`src/rtl/alu_pkg.sv`:
```
// Shared ALU definitions: mode width/limits and the operation encoding
// selected by the mode register. The ALU block consumes the same enum.
package alu_pkg;

    localparam int MODE_W = 3;
    localparam logic [MODE_W-1:0] MODE_MIN = 3'd0;
    localparam logic [MODE_W-1:0] MODE_MAX = 3'd7;

    typedef enum logic [MODE_W-1:0] {
        OP_ADD = 3'd0,
        OP_SUB = 3'd1,
        OP_AND = 3'd2,
        OP_OR  = 3'd3,
        OP_XOR = 3'd4,
        OP_NOT = 3'd5,
        OP_SHL = 3'd6,
        OP_SHR = 3'd7
    } alu_op_t;

endpackage

```
`src/rtl/alu_mode_selector_if.sv`:
```
// Button inputs and mode/status outputs of the ALU mode selector.
// The slave side is the selector itself; the master side drives the buttons.
interface alu_mode_selector_if;
    import alu_pkg::*;

    logic              control_up;
    logic              control_down;
    logic [MODE_W-1:0] mode;
    logic              mode_changed;
    logic              up_pressed;
    logic              down_pressed;
    logic              at_max;
    logic              at_min;

    modport master (
        output control_up, control_down,
        input  mode, mode_changed, up_pressed, down_pressed, at_max, at_min
    );

    modport slave (
        input  control_up, control_down,
        output mode, mode_changed, up_pressed, down_pressed, at_max, at_min
    );
endinterface

```
`src/rtl/button_debouncer.sv`:
```
// Two-flop synchronizer plus consecutive-stable-cycle debouncer for one raw
// push button; emits a one-cycle pulse on each accepted press (0->1 only).
module button_debouncer #(
    parameter int DEBOUNCE_CYCLES = 4,
    parameter int CNT_W           = 16
) (
    input  logic clk,
    input  logic rst,
    input  logic raw,
    output logic level,
    output logic pressed
);
    localparam logic [CNT_W-1:0] CNT_LAST = CNT_W'(DEBOUNCE_CYCLES - 1);

    logic             meta_reg;
    logic             sync_reg;
    logic             stable_reg;
    logic             pressed_reg;
    logic [CNT_W-1:0] cnt_reg;

    always_ff @(posedge clk) begin
        if (!rst) begin
            meta_reg    <= 1'b0;
            sync_reg    <= 1'b0;
            stable_reg  <= 1'b0;
            pressed_reg <= 1'b0;
            cnt_reg     <= '0;
        end else begin
            meta_reg    <= raw;
            sync_reg    <= meta_reg;
            pressed_reg <= 1'b0;
            // The flip happens on the cycle that completes the N-th differing sample.
            if (sync_reg != stable_reg) begin
                if (cnt_reg == CNT_LAST) begin
                    stable_reg  <= sync_reg;
                    pressed_reg <= sync_reg;
                    cnt_reg     <= '0;
                end else begin
                    cnt_reg <= cnt_reg + CNT_W'(1);
                end
            end else begin
                cnt_reg <= '0;
            end
        end
    end

    assign level   = stable_reg;
    assign pressed = pressed_reg;
endmodule

```
`src/rtl/alu_mode_selector.sv`:
```
// Debounced up/down buttons step a saturating 3-bit ALU mode register;
// simultaneous presses cancel and held buttons never auto-repeat.
module alu_mode_selector
    import alu_pkg::*;
#(
    parameter int DEBOUNCE_CYCLES = 4,
    parameter int CNT_W           = 16
) (
    input  logic                clk,
    input  logic                rst,
    alu_mode_selector_if.slave  bus
);
    // Index 0 is the up button, index 1 the down button.
    logic [1:0] raw_bus;
    logic [1:0] level_unused;
    logic [1:0] pressed_bus;

    logic [MODE_W-1:0] mode_reg;
    logic              mode_changed_reg;

    assign raw_bus = {bus.control_down, bus.control_up};

    genvar gi;
    generate
        for (gi = 0; gi < 2; gi++) begin : g_btn
            button_debouncer #(
                .DEBOUNCE_CYCLES(DEBOUNCE_CYCLES),
                .CNT_W          (CNT_W)
            ) u_debouncer (
                .clk    (clk),
                .rst    (rst),
                .raw    (raw_bus[gi]),
                .level  (level_unused[gi]),
                .pressed(pressed_bus[gi])
            );
        end
    endgenerate

    always_ff @(posedge clk) begin
        if (!rst) begin
            mode_reg         <= MODE_MIN;
            mode_changed_reg <= 1'b0;
        end else begin
            mode_changed_reg <= 1'b0;
            if (pressed_bus[0] && !pressed_bus[1] && mode_reg != MODE_MAX) begin
                mode_reg         <= mode_reg + MODE_W'(1);
                mode_changed_reg <= 1'b1;
            end else if (pressed_bus[1] && !pressed_bus[0] && mode_reg != MODE_MIN) begin
                mode_reg         <= mode_reg - MODE_W'(1);
                mode_changed_reg <= 1'b1;
            end
        end
    end

    assign bus.mode         = mode_reg;
    assign bus.mode_changed = mode_changed_reg;
    assign bus.up_pressed   = pressed_bus[0];
    assign bus.down_pressed = pressed_bus[1];
    assign bus.at_max       = (mode_reg == MODE_MAX);
    assign bus.at_min       = (mode_reg == MODE_MIN);
endmodule

```
`src/flat_wrapper.sv`:
```
// flat-port wrapper written by rule: the top's interface ports become plain ports
module alu_mode_selector_flat import alu_pkg::*;
#(
    parameter int DEBOUNCE_CYCLES = 4,
    parameter int CNT_W           = 16
)
  (clk, rst, bus_control_up, bus_control_down, bus_mode, bus_mode_changed, bus_up_pressed, bus_down_pressed, bus_at_max, bus_at_min);
  alu_mode_selector_if bus_i ();
  input  logic clk;
  input  logic rst;
  input wire logic [$bits(bus_i.control_up)-1:0] bus_control_up;
  input wire logic [$bits(bus_i.control_down)-1:0] bus_control_down;
  output wire logic [$bits(bus_i.mode)-1:0] bus_mode;
  output wire logic [$bits(bus_i.mode_changed)-1:0] bus_mode_changed;
  output wire logic [$bits(bus_i.up_pressed)-1:0] bus_up_pressed;
  output wire logic [$bits(bus_i.down_pressed)-1:0] bus_down_pressed;
  output wire logic [$bits(bus_i.at_max)-1:0] bus_at_max;
  output wire logic [$bits(bus_i.at_min)-1:0] bus_at_min;
  assign bus_i.control_up = bus_control_up;
  assign bus_i.control_down = bus_control_down;
  assign bus_mode = bus_i.mode;
  assign bus_mode_changed = bus_i.mode_changed;
  assign bus_up_pressed = bus_i.up_pressed;
  assign bus_down_pressed = bus_i.down_pressed;
  assign bus_at_max = bus_i.at_max;
  assign bus_at_min = bus_i.at_min;
  alu_mode_selector #(.DEBOUNCE_CYCLES(DEBOUNCE_CYCLES), .CNT_W(CNT_W)) u_core (.clk(clk), .rst(rst), .bus(bus_i));
endmodule
```
`config.mk`:
```
export PLATFORM = ihp-sg13g2
export DESIGN_NAME = alu_mode_selector_flat
export DESIGN_NICKNAME = d
export VERILOG_FILES = /design/src/rtl/alu_pkg.sv /design/src/rtl/alu_mode_selector_if.sv /design/src/rtl/button_debouncer.sv /design/src/rtl/alu_mode_selector.sv /design/src/flat_wrapper.sv
export SDC_FILE = /design/constraint.sdc
export NUM_CORES = 1
export LEC_CHECK = 0
export BUFFER_PORTS_ARGS = -buffer_cell sg13g2_buf_2
export CAP_MARGIN = 25
export CORE_AREA = 18 18 114 117
export CTS_CLUSTER_DIAMETER = 50
export DETAILED_ROUTE_END_ITERATION = 8
export DIE_AREA = 0 0 132 135
export HOLD_SLACK_MARGIN = 0.02
export PLACE_DENSITY = 0.67
export SYNTH_ARGS = -nofsm -noshare
export SYNTH_HDL_FRONTEND = slang
export SYNTH_SLANG_ARGS = --single-unit
```
`constraint.sdc`:
```
create_clock -name clk -period 2.1 [get_ports clk]
set_clock_uncertainty 0.15 [all_clocks]
set_input_delay 0.42 -clock clk [delete_from_list [all_inputs] [get_ports clk]]
set_output_delay 0.42 -clock clk [all_outputs]
set_load 0.005 [all_outputs]
```
==> impl_metrics.py, run 1 <==
metrics = {
    "place": {
        "gp_congestion": 0.478,
        "place_area_mm2": 0.00433,
        "placed_cells_incl_taps": 279,
        "io_buffer_count": 11,
        "dp_hpwl_um": 3590,
    },
    "power": {
        "power_density_mw_per_mm2": 336,
        "p_int_w": 0.00130,
        "swShare_pct": 13.5,
        "p_leak_nw": 293,
        "power_switching_w": 0.000202,
        "vdd_drop_max_uv": 4570,
        "pwr-share-comb_pct": 1.3,
        "pwr-share-clk_pct": 23.1,
        "p_seq_share_pct": 75.5,
    },
    "finish": {
        "nets": 294,
        "multi_input_area_mm2": 0.00161,
        "fin_cells": 292,
        "layout-drive-gt1-share_pct": 8.90,
        "syn2layout_area_growth_pct": 13.3,
        "seqCellArea_mm2": 0.00216,
        "post-route-cell-area_mm2": 0.00449,
        "fillCellCount": 547,
        "largest_register_ffs": 32,
        "antenna_cells": 0,
        "final_cell_mix": "dfrbpq_1 (44), tiehi (44), nor2_1 (35)",
    },
    "route": {
        "drcViolationCount": 0,
        "ant_nets": 0,
        "finalWirelength_um": 4990,
        "num_vias": 1528,
        "first_pass_iters": 4,
        "wire_per_inst_um": 17.1,
        "routed_via_density": 5.23,
        "drtIter0Drc": 84,
    },
    "yosys": {
        "synth_compound_gate_area_share_pct": 4.36,
        "synth_warnings": 1,
        "synthXorXnorAreaFrac_pct": 11.7,
        "synth_comb_area_leader": "simple AND/OR/NAND/NOR gates",
        "avgSynthCellArea_um2": 17.7,
        "synth.ff_latch_count": 44,
        "seq_area_frac_synth_pct": 54.5,
        "synth.distinct_cells": 27,
        "yosys.area_share.simple_pct": 24.7,
        "synthCells": 224,
        "netlist_area_mm2": 0.00396,
        "synthMuxAreaShare_pct": 0,
    },
    "setup_path": {
        "path_buf_inv": 1,
        "critPathTopFamily": "simple AND/OR/NAND/NOR gates",
        "cp_cell_sequence": "or4_1 > or4_1 > o21ai_1 > buf_1 > nor2_1",
        "critical-path-max-stage-delay_ns": 0.29,
        "path_class": "reg2reg",
        "cpMaxStageDelayCell": "o21ai_1",
        "cp_max_fo": 8,
        "worstPathRequired_ns": 2.06,
        "crit_path_end_kind": "register",
        "crit_path_frequent_cell": "or4_1",
        "start_kind": "register",
        "arrival_ns": 1.48,
    },
    "floorplan": {
        "ioPinCount": 12,
        "die_w_um": 132,
        "dieArea_mm2": 0.0178,
        "coreArea_mm2": 0.00903,
        "start_util_pct": 43.8,
        "placementRows": 25,
        "die-height_um": 135,
        "tap_cells": 0,
    },
    "timing": {
        "slew_viol_final": 0,
        "setup_tns_ns": 0,
        "hold_viol_final": 0,
        "fin_crit_sh_pct": 72.4,
        "max_freq_ghz": 0.658,
        "setup_viol": 0,
        "relSlewSlack_pct": 83.4,
        "drv_fanout": 0,
        "rsz0062_at_grt": "no",
        "fin_crit_ns": 1.52,
        "worst_slew_pin_slew_ns": 0.417,
    },
    "clocking": {
        "clk_pin_slew_ns": 0.04,
        "cts_resized": 0,
        "cts.htree.levels": 3,
        "clock-root-buffer": "buf_4",
        "cts.sinks": 44,
        "cts_setup_buffers": 0,
        "cts_tree": "built",
        "numCtsBuffers": 9,
        "clockBufferDepth": 2,
        "clkLatencyLatePin_ns": 0.23,
        "postCtsHoldBufs": 0,
    },
    "global_routing": {
        "antenna_found_initial": 0,
        "grt_pass1_wl_um": 8610,
        "grt_max_degree": 9,
        "grtUsageTotal_pct": 4.30,
        "grt_pass1_vias": 1590,
        "grt_overflow": 0,
    },
    "run_status": {
        "status": "finished clean",
    },
    "hold_path": {
        "min_path_type": "reg2reg",
    },
    "job": {
        "maxCapViolations": 0,
    },
}
==> area by class of cell <==
cell class / count / area share [%]
multi-input combinational: 157 / 36.0
sequential: 44 / 48.1
tie: 44 / 7.12
clock buffer: 9 / 2.91
clock inverter: 4 / 0.485
timing repair buffer: 21 / 3.84
inverter: 13 / 1.58
==> final timing paths <==
kind	start	to	slack [ns]	cells after the start
max	u_core.g_btn[0].u_debouncer.cnt_reg[5]$_SDFF_PP0_	u_core.g_btn[0].u_debouncer.cnt_reg[6]$_SDFF_PP0_	0.58	5
min	u_core.g_btn[1].u_debouncer.meta_reg$_SDFF_PN0_	u_core.g_btn[1].u_debouncer.sync_reg$_SDFF_PN0_	0.11	1
max reg2reg	u_core.g_btn[0].u_debouncer.cnt_reg[5]$_SDFF_PP0_	u_core.g_btn[0].u_debouncer.cnt_reg[6]$_SDFF_PP0_	0.58	5
min reg2reg	u_core.g_btn[1].u_debouncer.meta_reg$_SDFF_PN0_	u_core.g_btn[1].u_debouncer.sync_reg$_SDFF_PN0_	0.11	1
==> power groups by stage <==
stage          sequential (W)  clock, W  combinational (W)
2_1_floorplan         0.00115         0          0.0000168
3_3_place_gp          0.00115         0          0.0000192
3_5_place_dp          0.00115         0          0.0000194
4_1_cts               0.00114  0.000362          0.0000194
5_1_grt               0.00113  0.000394          0.0000232
6_report              0.00114  0.000348          0.0000201
==> logic make-up after synthesis <==
family,count (synthesis)
AND/OR/NAND/NOR,107
flip-flops,44
XOR/XNOR,32
buffers and inverters,22
AO/OA/AOI/OAI,18
other,1
==> per-stage QoR <==
step | util [%] | setup WS, ns | power [W] | hold slack [ns]
3_5_place_dp | 48.0 | 0.559 | 0.00117 | 0.103
2_1_floorplan | - | 0.898 | 0.00117 | 0.0986
3_3_place_gp | 48.0 | 0.610 | 0.00117 | 0.103
4_1_cts | 49.7 | 0.556 | 0.00152 | 0.116
6_report | 49.7 | 0.581 | 0.00150 | 0.115
5_1_grt | 49.7 | 0.461 | 0.00155 | 0.125
==> routing by layer <==
| layer | wire length [um] | track usage [%] | vias up |
|---|---|---|---|
| Metal1 | - | - | 879 |
| Metal2 | 2720 | 11.1 | 642 |
| Metal3 | 2240 | 6.74 | 7 |
| Metal4 | 26 | 0 | 0 |
| Metal5 | 0 | 0 | - |
==> Yosys cell counts <==
library cell	instances	share of area, %
dfrbpq_1	44	54
nor2_1	35	6.4
xnor2_1	28	10
nor4_1	16	4.4
inv_1	13	1.8
nand2_1	11	2.0
nor3_1	9	2.1
o21ai_1	9	2.1
a21oi_1	7	1.6
nand3_1	7	1.6
nand4_1	6	1.7
nor2_2	6	1.7
and2_1	4	0.92
buf_1	4	0.73
or4_1	4	1.5
xor2_1	4	1.5
buf_2	2	0.46
buf_8	2	1.2
nand2b_1	2	0.46
nand3b_1	2	0.64
nor2b_1	2	0.46
or3_1	2	0.64
a21o_1	1	0.32
a221oi_1	1	0.37
and3_1	1	0.32
buf_4	1	0.37
tiehi	1	0.18
(Power assumes the default switching activity.)
==> run 2, diff against run 1 <==
- PLACE_DENSITY: 0.67 -> 0.69
- clock period: 2.1 -> 1.25 ns (I/O delays scaled with it)
==> impl_metrics.py, run 2 (synthesis gave the netlist of run 1 again) <==
metrics = {
    "route": {
        "wl_metal2_um": 3090,
        "drtIter0Drc": 52,
        "num_vias": 1626,
        "first_pass_iters": 4,
        "dr_wl_metal4_um": 94,
        "finalWirelength_um": 5450,
        "drcViolationCount": 0,
        "ant_nets": 0,
        "routed_via_density": 5.15,
        "wl_metal3_um": 2270,
        "wire_per_inst_um": 17.2,
    },
    "setup_path": {
        "ff2ff_setup_slack_ns": 0.03,
        "reg2reg_from": "u_core.g_btn[0].u_debouncer.cnt_reg[6]$_SDFF_PP0_",
        "cpMaxStageDelayCell": "or4_1",
        "cp_cell_sequence": "or4_1 > or4_1 > o21ai_1 > buf_4 > nor2_2",
        "arrival_ns": 1.18,
        "path_class": "reg2reg",
        "critPathTopFamily": "simple AND/OR/NAND/NOR gates",
        "critical-path-max-stage-delay_ns": 0.20,
        "path_depth": 5,
        "r2r_cells": 5,
        "crit_path_end_kind": "register",
        "cp-startpoint": "u_core.g_btn[0].u_debouncer.cnt_reg[6]$_SDFF_PP0_",
        "start_kind": "register",
        "cp_max_fo": 7,
        "path_buf_inv": 1,
        "r2r-end": "u_core.g_btn[0].u_debouncer.cnt_reg[1]$_SDFF_PP0_",
        "cp-endpoint": "u_core.g_btn[0].u_debouncer.cnt_reg[1]$_SDFF_PP0_",
        "crit_path_frequent_cell": "or4_1",
        "worstPathRequired_ns": 1.21,
    },
    "power": {
        "vdd_drop_max_uv": 9790,
        "p_leak_nw": 276,
        "power_density_mw_per_mm2": 523,
    },
    "global_routing": {
        "grtUsageTotal_pct": 4.45,
        "antenna_found_initial": 0,
        "grt_max_degree": 9,
        "grt_pass1_vias": 1645,
        "grt_overflow": 0,
        "grt_pass1_wl_um": 8950,
    },
    "clocking": {
        "clk_pin_slew_ns": 0.04,
        "clkLatencyLatePin_ns": 0.23,
        "cts.htree.levels": 3,
        "cts_tree": "built",
        "clockBufferDepth": 2,
        "numCtsBuffers": 9,
        "clock-root-buffer": "buf_4",
        "cts.sinks": 44,
    },
    "timing": {
        "fin_crit_sh_pct": 97.5,
        "worst_slew_pin_slew_ns": 0.188,
        "setup_ws_ns": 0.0309,
        "relSlewSlack_pct": 92.5,
        "fin_crit_ns": 1.22,
        "drv_fanout": 0,
        "hold_viol_final": 0,
        "max_freq_ghz": 0.820,
        "setup_viol": 0,
        "slew_viol_final": 0,
        "rsz0062_at_grt": "yes",
    },
    "finish": {
        "layout.cells.most_common": "tiehi",
        "fin_cells": 316,
        "fin_util_pct": 53.6,
        "multi_input_area_mm2": 0.00173,
        "final_cell_mix": "tiehi (44), dfrbpq_1 (38), xnor2_1 (28)",
        "layout-drive-gt1-share_pct": 19.6,
        "antenna_cells": 0,
        "nets": 318,
        "seqCellArea_mm2": 0.00217,
        "fillCellCount": 521,
        "syn2layout_area_growth_pct": 22.3,
        "largest_register_ffs": 32,
    },
    "place": {
        "dp_slack_ns": 0.0208,
        "io_buffer_count": 11,
        "placed_cells_incl_taps": 297,
        "gp_congestion": 0.464,
        "dp_hpwl_um": 3860,
    },
    "floorplan": {
        "start_util_pct": 43.8,
        "die_w_um": 132,
        "placementRows": 25,
        "tap_cells": 0,
        "ioPinCount": 12,
        "dieArea_mm2": 0.0178,
        "coreArea_mm2": 0.00903,
        "die-height_um": 135,
    },
    "run_status": {
        "status": "finished clean",
    },
    "job": {
        "maxCapViolations": 0,
    },
    "hold_path": {
        "min_path_type": "in2reg",
    },
}
run 2: cell types whose count changed in the layout (fill, tap and decap cells not counted), sizes merged:
cell         delta
dlygate4sd3     +2
buf            +22
run 2: how the worst min path moves through the flow:
stage	cells past startpoint	startpoint	slack [ns]	endpoint
3_5_place_dp	1	u_core.g_btn[1].u_debouncer.meta_reg$_SDFF_PN0_	0.10	u_core.g_btn[1].u_debouncer.sync_reg$_SDFF_PN0_
4_1_cts	2	rst	0.05	u_core.g_btn[1].u_debouncer.meta_reg$_SDFF_PN0_
5_1_grt	2	rst	0.05	u_core.g_btn[0].u_debouncer.sync_reg$_SDFF_PN0_
3_3_place_gp	1	u_core.g_btn[0].u_debouncer.meta_reg$_SDFF_PN0_	0.10	u_core.g_btn[0].u_debouncer.sync_reg$_SDFF_PN0_
2_1_floorplan	1	u_core.g_btn[0].u_debouncer.meta_reg$_SDFF_PN0_	0.1	u_core.g_btn[0].u_debouncer.sync_reg$_SDFF_PN0_
6_report	2	rst	0.06	u_core.g_btn[0].u_debouncer.sync_reg$_SDFF_PN0_
run 2: power by group:
| part | internal (W) | total [W] | switching (W) |
|---|---|---|---|
| clock network | 0.000274 | 0.000578 | 0.000303 |
| registers | 0.00191 | 0.00191 | 0.00000265 |
| logic | 0.0000138 | 0.0000432 | 0.0000294 |
run 2: repair_timing:
item / 4_1_cts / 5_1_grt
gates resized for setup: 0 / 36
setup endpoints to repair: 0 / 32
endpoints found under the hold margin: 2 / 0
setup buffers: 0 / 4
hold buffers: 2 / 0
run 2: metrics by stage:
step / setup TNS (ns) / instance area [um^2] / power [W] / hold WS, ns
final: 0 / 4840 / 0.00253 / 0.0630
after detailed placement: 0 / 4470 / 0.00197 / 0.103
after floorplan: 0 / 4270 / 0.00196 / 0.0986
after global routing: -0.318 / 4840 / 0.00262 / 0.0458
after global placement: 0 / 4470 / 0.00197 / 0.101
after CTS: 0 / 4650 / 0.00255 / 0.0541
run 2: layout make-up:
type	count	area share (%)
clock buffer	9	2.70
clock inverter	4	0.450
inverter	13	1.46
multi-input combinational	157	35.8
sequential	44	44.8
tie	44	6.60
timing repair buffer	45	8.25
run 2: routing by layer:
metal | part of all wire, % | GRT usage, %
Metal5 | 0 | 0
Metal4 | 1.7 | 0
Metal3 | 42 | 6.78
Metal2 | 57 | 11.7
==> run 3, diff against run 2 <==
- CORE_AREA: 18 18 114 117 -> 18 18 115 118
- DIE_AREA: 0 0 132 135 -> 0 0 133 136
- SYNTH_HIERARCHICAL: unset -> 1
==> impl_metrics.py, run 3 <==
metrics = {
    "job": {
        "maxCapViolations": 0,
    },
    "setup_path": {
        "arrival_ns": 1.17,
        "r2r_cells": 5,
        "start_kind": "register",
        "crit_path_end_kind": "register",
        "worstPathRequired_ns": 1.21,
        "ff2ff_setup_slack_ns": 0.04,
        "cp_max_fo": 8,
        "path_class": "reg2reg",
        "r2r-end": "u_core/g_btn[1].u_debouncer/cnt_reg[14]$_SDFF_PP0_",
        "reg2reg_from": "u_core/g_btn[1].u_debouncer/cnt_reg[6]$_SDFF_PP0_",
        "cp-startpoint": "u_core/g_btn[1].u_debouncer/cnt_reg[6]$_SDFF_PP0_",
    },
    "floorplan": {
        "dieArea_mm2": 0.0181,
        "die_w_um": 133,
        "placementRows": 26,
        "start_util_pct": 42.3,
        "coreArea_mm2": 0.00948,
        "die-height_um": 136,
        "tap_cells": 0,
        "ioPinCount": 12,
    },
    "timing": {
        "rsz0062_at_grt": "yes",
        "hold_viol_final": 0,
        "setup_ws_ns": 0.0390,
        "setup_viol": 0,
        "drv_fanout": 0,
        "hold_slack_ns": 0.0659,
        "fin_crit_ns": 1.21,
        "fin_crit_sh_pct": 96.9,
        "relSlewSlack_pct": 92.3,
        "slew_viol_final": 0,
        "worst_slew_pin_slew_ns": 0.193,
        "max_freq_ghz": 0.826,
    },
    "place": {
        "gp_congestion": 0.461,
        "dp_hpwl_um": 4040,
        "io_buffer_count": 11,
        "placed_cells_incl_taps": 301,
        "place_area_mm2": 0.00451,
        "dp_slack_ns": 0.00993,
    },
    "finish": {
        "nets": 319,
        "post-route-cell-area_mm2": 0.00478,
        "final_cell_mix": "tiehi (44), dfrbpq_1 (41), nor2_1 (30)",
        "layout-drive-gt1-share_pct": 13.2,
        "fin_cells": 317,
        "syn2layout_area_growth_pct": 19.2,
        "layout.cells.most_common": "tiehi",
        "antenna_cells": 0,
        "largest_register_ffs": 32,
    },
    "global_routing": {
        "antenna_found_initial": 0,
        "grt_pass1_wl_um": 8940,
        "grt_pass1_vias": 1678,
        "grtUsageTotal_pct": 4.42,
        "grt_max_degree": 9,
        "grt_overflow": 0,
    },
    "yosys": {
        "yosys.area.top_type": "dfrbpq_1",
        "synth.ff_latch_count": 44,
        "ys.flop_type": "dfrbpq_1",
        "seq_area_frac_synth_pct": 53.7,
        "synth_top_cell_area_share_pct": 53.7,
        "synth.distinct_cells": 27,
        "synth_area_leaders": "dfrbpq_1 (54%), xnor2_1 (8.7%), nor2_1 (6.5%), nor4_1 (3.8%), nand2_1 (2.9%)",
        "yosysMostFrequentCell": "dfrbpq_1",
        "netlist_top_cells_count": "dfrbpq_1 (44), nor2_1 (36), xnor2_1 (24)",
        "synthCells": 229,
        "avgSynthCellArea_um2": 17.5,
        "netlist_area_mm2": 0.00401,
        "synth_warnings": 6,
    },
    "route": {
        "drcViolationCount": 0,
        "drtIter0Drc": 73,
        "num_vias": 1691,
        "finalWirelength_um": 5350,
        "wire_per_inst_um": 16.9,
        "wl_metal2_um": 2820,
        "dr_wl_metal4_um": 78,
        "routed_via_density": 5.33,
        "wl_metal3_um": 2450,
        "first_pass_iters": 4,
        "ant_nets": 0,
    },
    "clocking": {
        "numCtsBuffers": 9,
        "clockBufferDepth": 2,
        "cts.htree.levels": 3,
        "clock-root-buffer": "buf_4",
        "cts.sinks": 44,
        "clk_pin_slew_ns": 0.05,
        "cts_tree": "built",
        "clkLatencyLatePin_ns": 0.23,
    },
    "hold_path": {
        "hold_end": "u_core/g_btn[1].u_debouncer/level$_SDFFE_PN0P_",
        "min_path_type": "in2reg",
        "hp-start": "rst",
        "hold_depth": 3,
    },
    "power": {
        "vdd_drop_max_uv": 5920,
        "power_density_mw_per_mm2": 530,
        "p_leak_nw": 307,
    },
    "run_status": {
        "status": "finished clean",
    },
}
[run 3: cell types whose count changed in the layout (fill, tap and decap cells not counted), moves of 3 or more]
cell,delta
buf_2,-5
dfrbpq_1,+3
dfrbpq_2,-3
inv_1,-4
nand2_1,+5
nand2b_1,+3
nand3_1,+3
nor2_1,+9
nor2_2,-14
nor3_1,-3
nor4_1,+3
nor4_2,-5
or3_1,+4
xnor2_1,-4
[run 3: per-layer routing]
| metal | share of wire [%] | GRT usage, % | vias to the layer above |
|---|---|---|---|
| Metal5 | 0 | 0 | - |
| Metal4 | 1.5 | 0 | 0 |
| Metal3 | 46 | 6.88 | 20 |
| Metal2 | 53 | 11.4 | 729 |
| Metal1 | - | - | 942 |
[run 3: layout make-up]
class                      instances  area (um^2)
tie                               44          319
sequential                        44         2160
multi-input combinational        166         1730
timing repair buffer              41          368
fill                             556         4700
clock inverter                     4         21.8
inverter                           9         49.0
clock buffer                       9          131
[run 3: timing repair]
item                                   in CTS  in global routing
pin swaps                                   0                  9
hold buffers                                2                  0
endpoints found under the hold margin       2                  0
resized for setup                           1                 17
gates cloned                                0                  0
setup endpoints to repair                   1                 31
setup buffers                               0                  1
[run 3: worst max path at each step]
stage / end / slack, ns / cells past startpoint
floorplan: u_core/g_btn[0].u_debouncer/cnt_reg[11]$_SDFF_PP0_ / 0.06 / 6
finish: u_core/g_btn[1].u_debouncer/cnt_reg[14]$_SDFF_PP0_ / 0.04 / 5
CTS: u_core/g_btn[0].u_debouncer/cnt_reg[4]$_SDFF_PP0_ / 0.02 / 5
global route: u_core/g_btn[0].u_debouncer/cnt_reg[14]$_SDFF_PP0_ / -0.01 / 5
detailed placement: u_core/g_btn[1].u_debouncer/cnt_reg[7]$_SDFF_PP0_ / 0.01 / 5
global placement: u_core/g_btn[0].u_debouncer/cnt_reg[9]$_SDFF_PP0_ / 0.05 / 5
[run 3: cell families (layout without fill, tap and decap cells)]
group	count (synthesis)	after routing	share of synthesized area, %
flops	44	44	53.7
xor+xnor	30	30	10.9
other cells	3	44	0.543
buf+inv	16	63	3.80
compound gates	21	21	4.98
simple gates	115	115	26.1
[run 3: critical path: stages, from the launching register on]
cell,delay (ns)
dfrbpq_1,0.18
or4_1,0.20
or4_1,0.17
o21ai_1,0.17
buf_4,0.18
nor2_1,0.05
[run 3: stage by stage]
stage          util [%]  setup TNS [ns]  total power, W
2_1_floorplan         -               0         0.00196
3_3_place_gp       47.6               0         0.00197
4_1_cts            49.6               0         0.00256
3_5_place_dp       47.6               0         0.00197
6_report           50.4               0         0.00253
5_1_grt            50.4         -0.0654         0.00262
[run 3: power breakdown]
part | internal [W] | switching [W] | total, W
clock | 0.000274 | 0.000307 | 0.000582
combinational | 0.0000138 | 0.0000280 | 0.0000418
sequential | 0.00191 | 0.00000316 | 0.00191
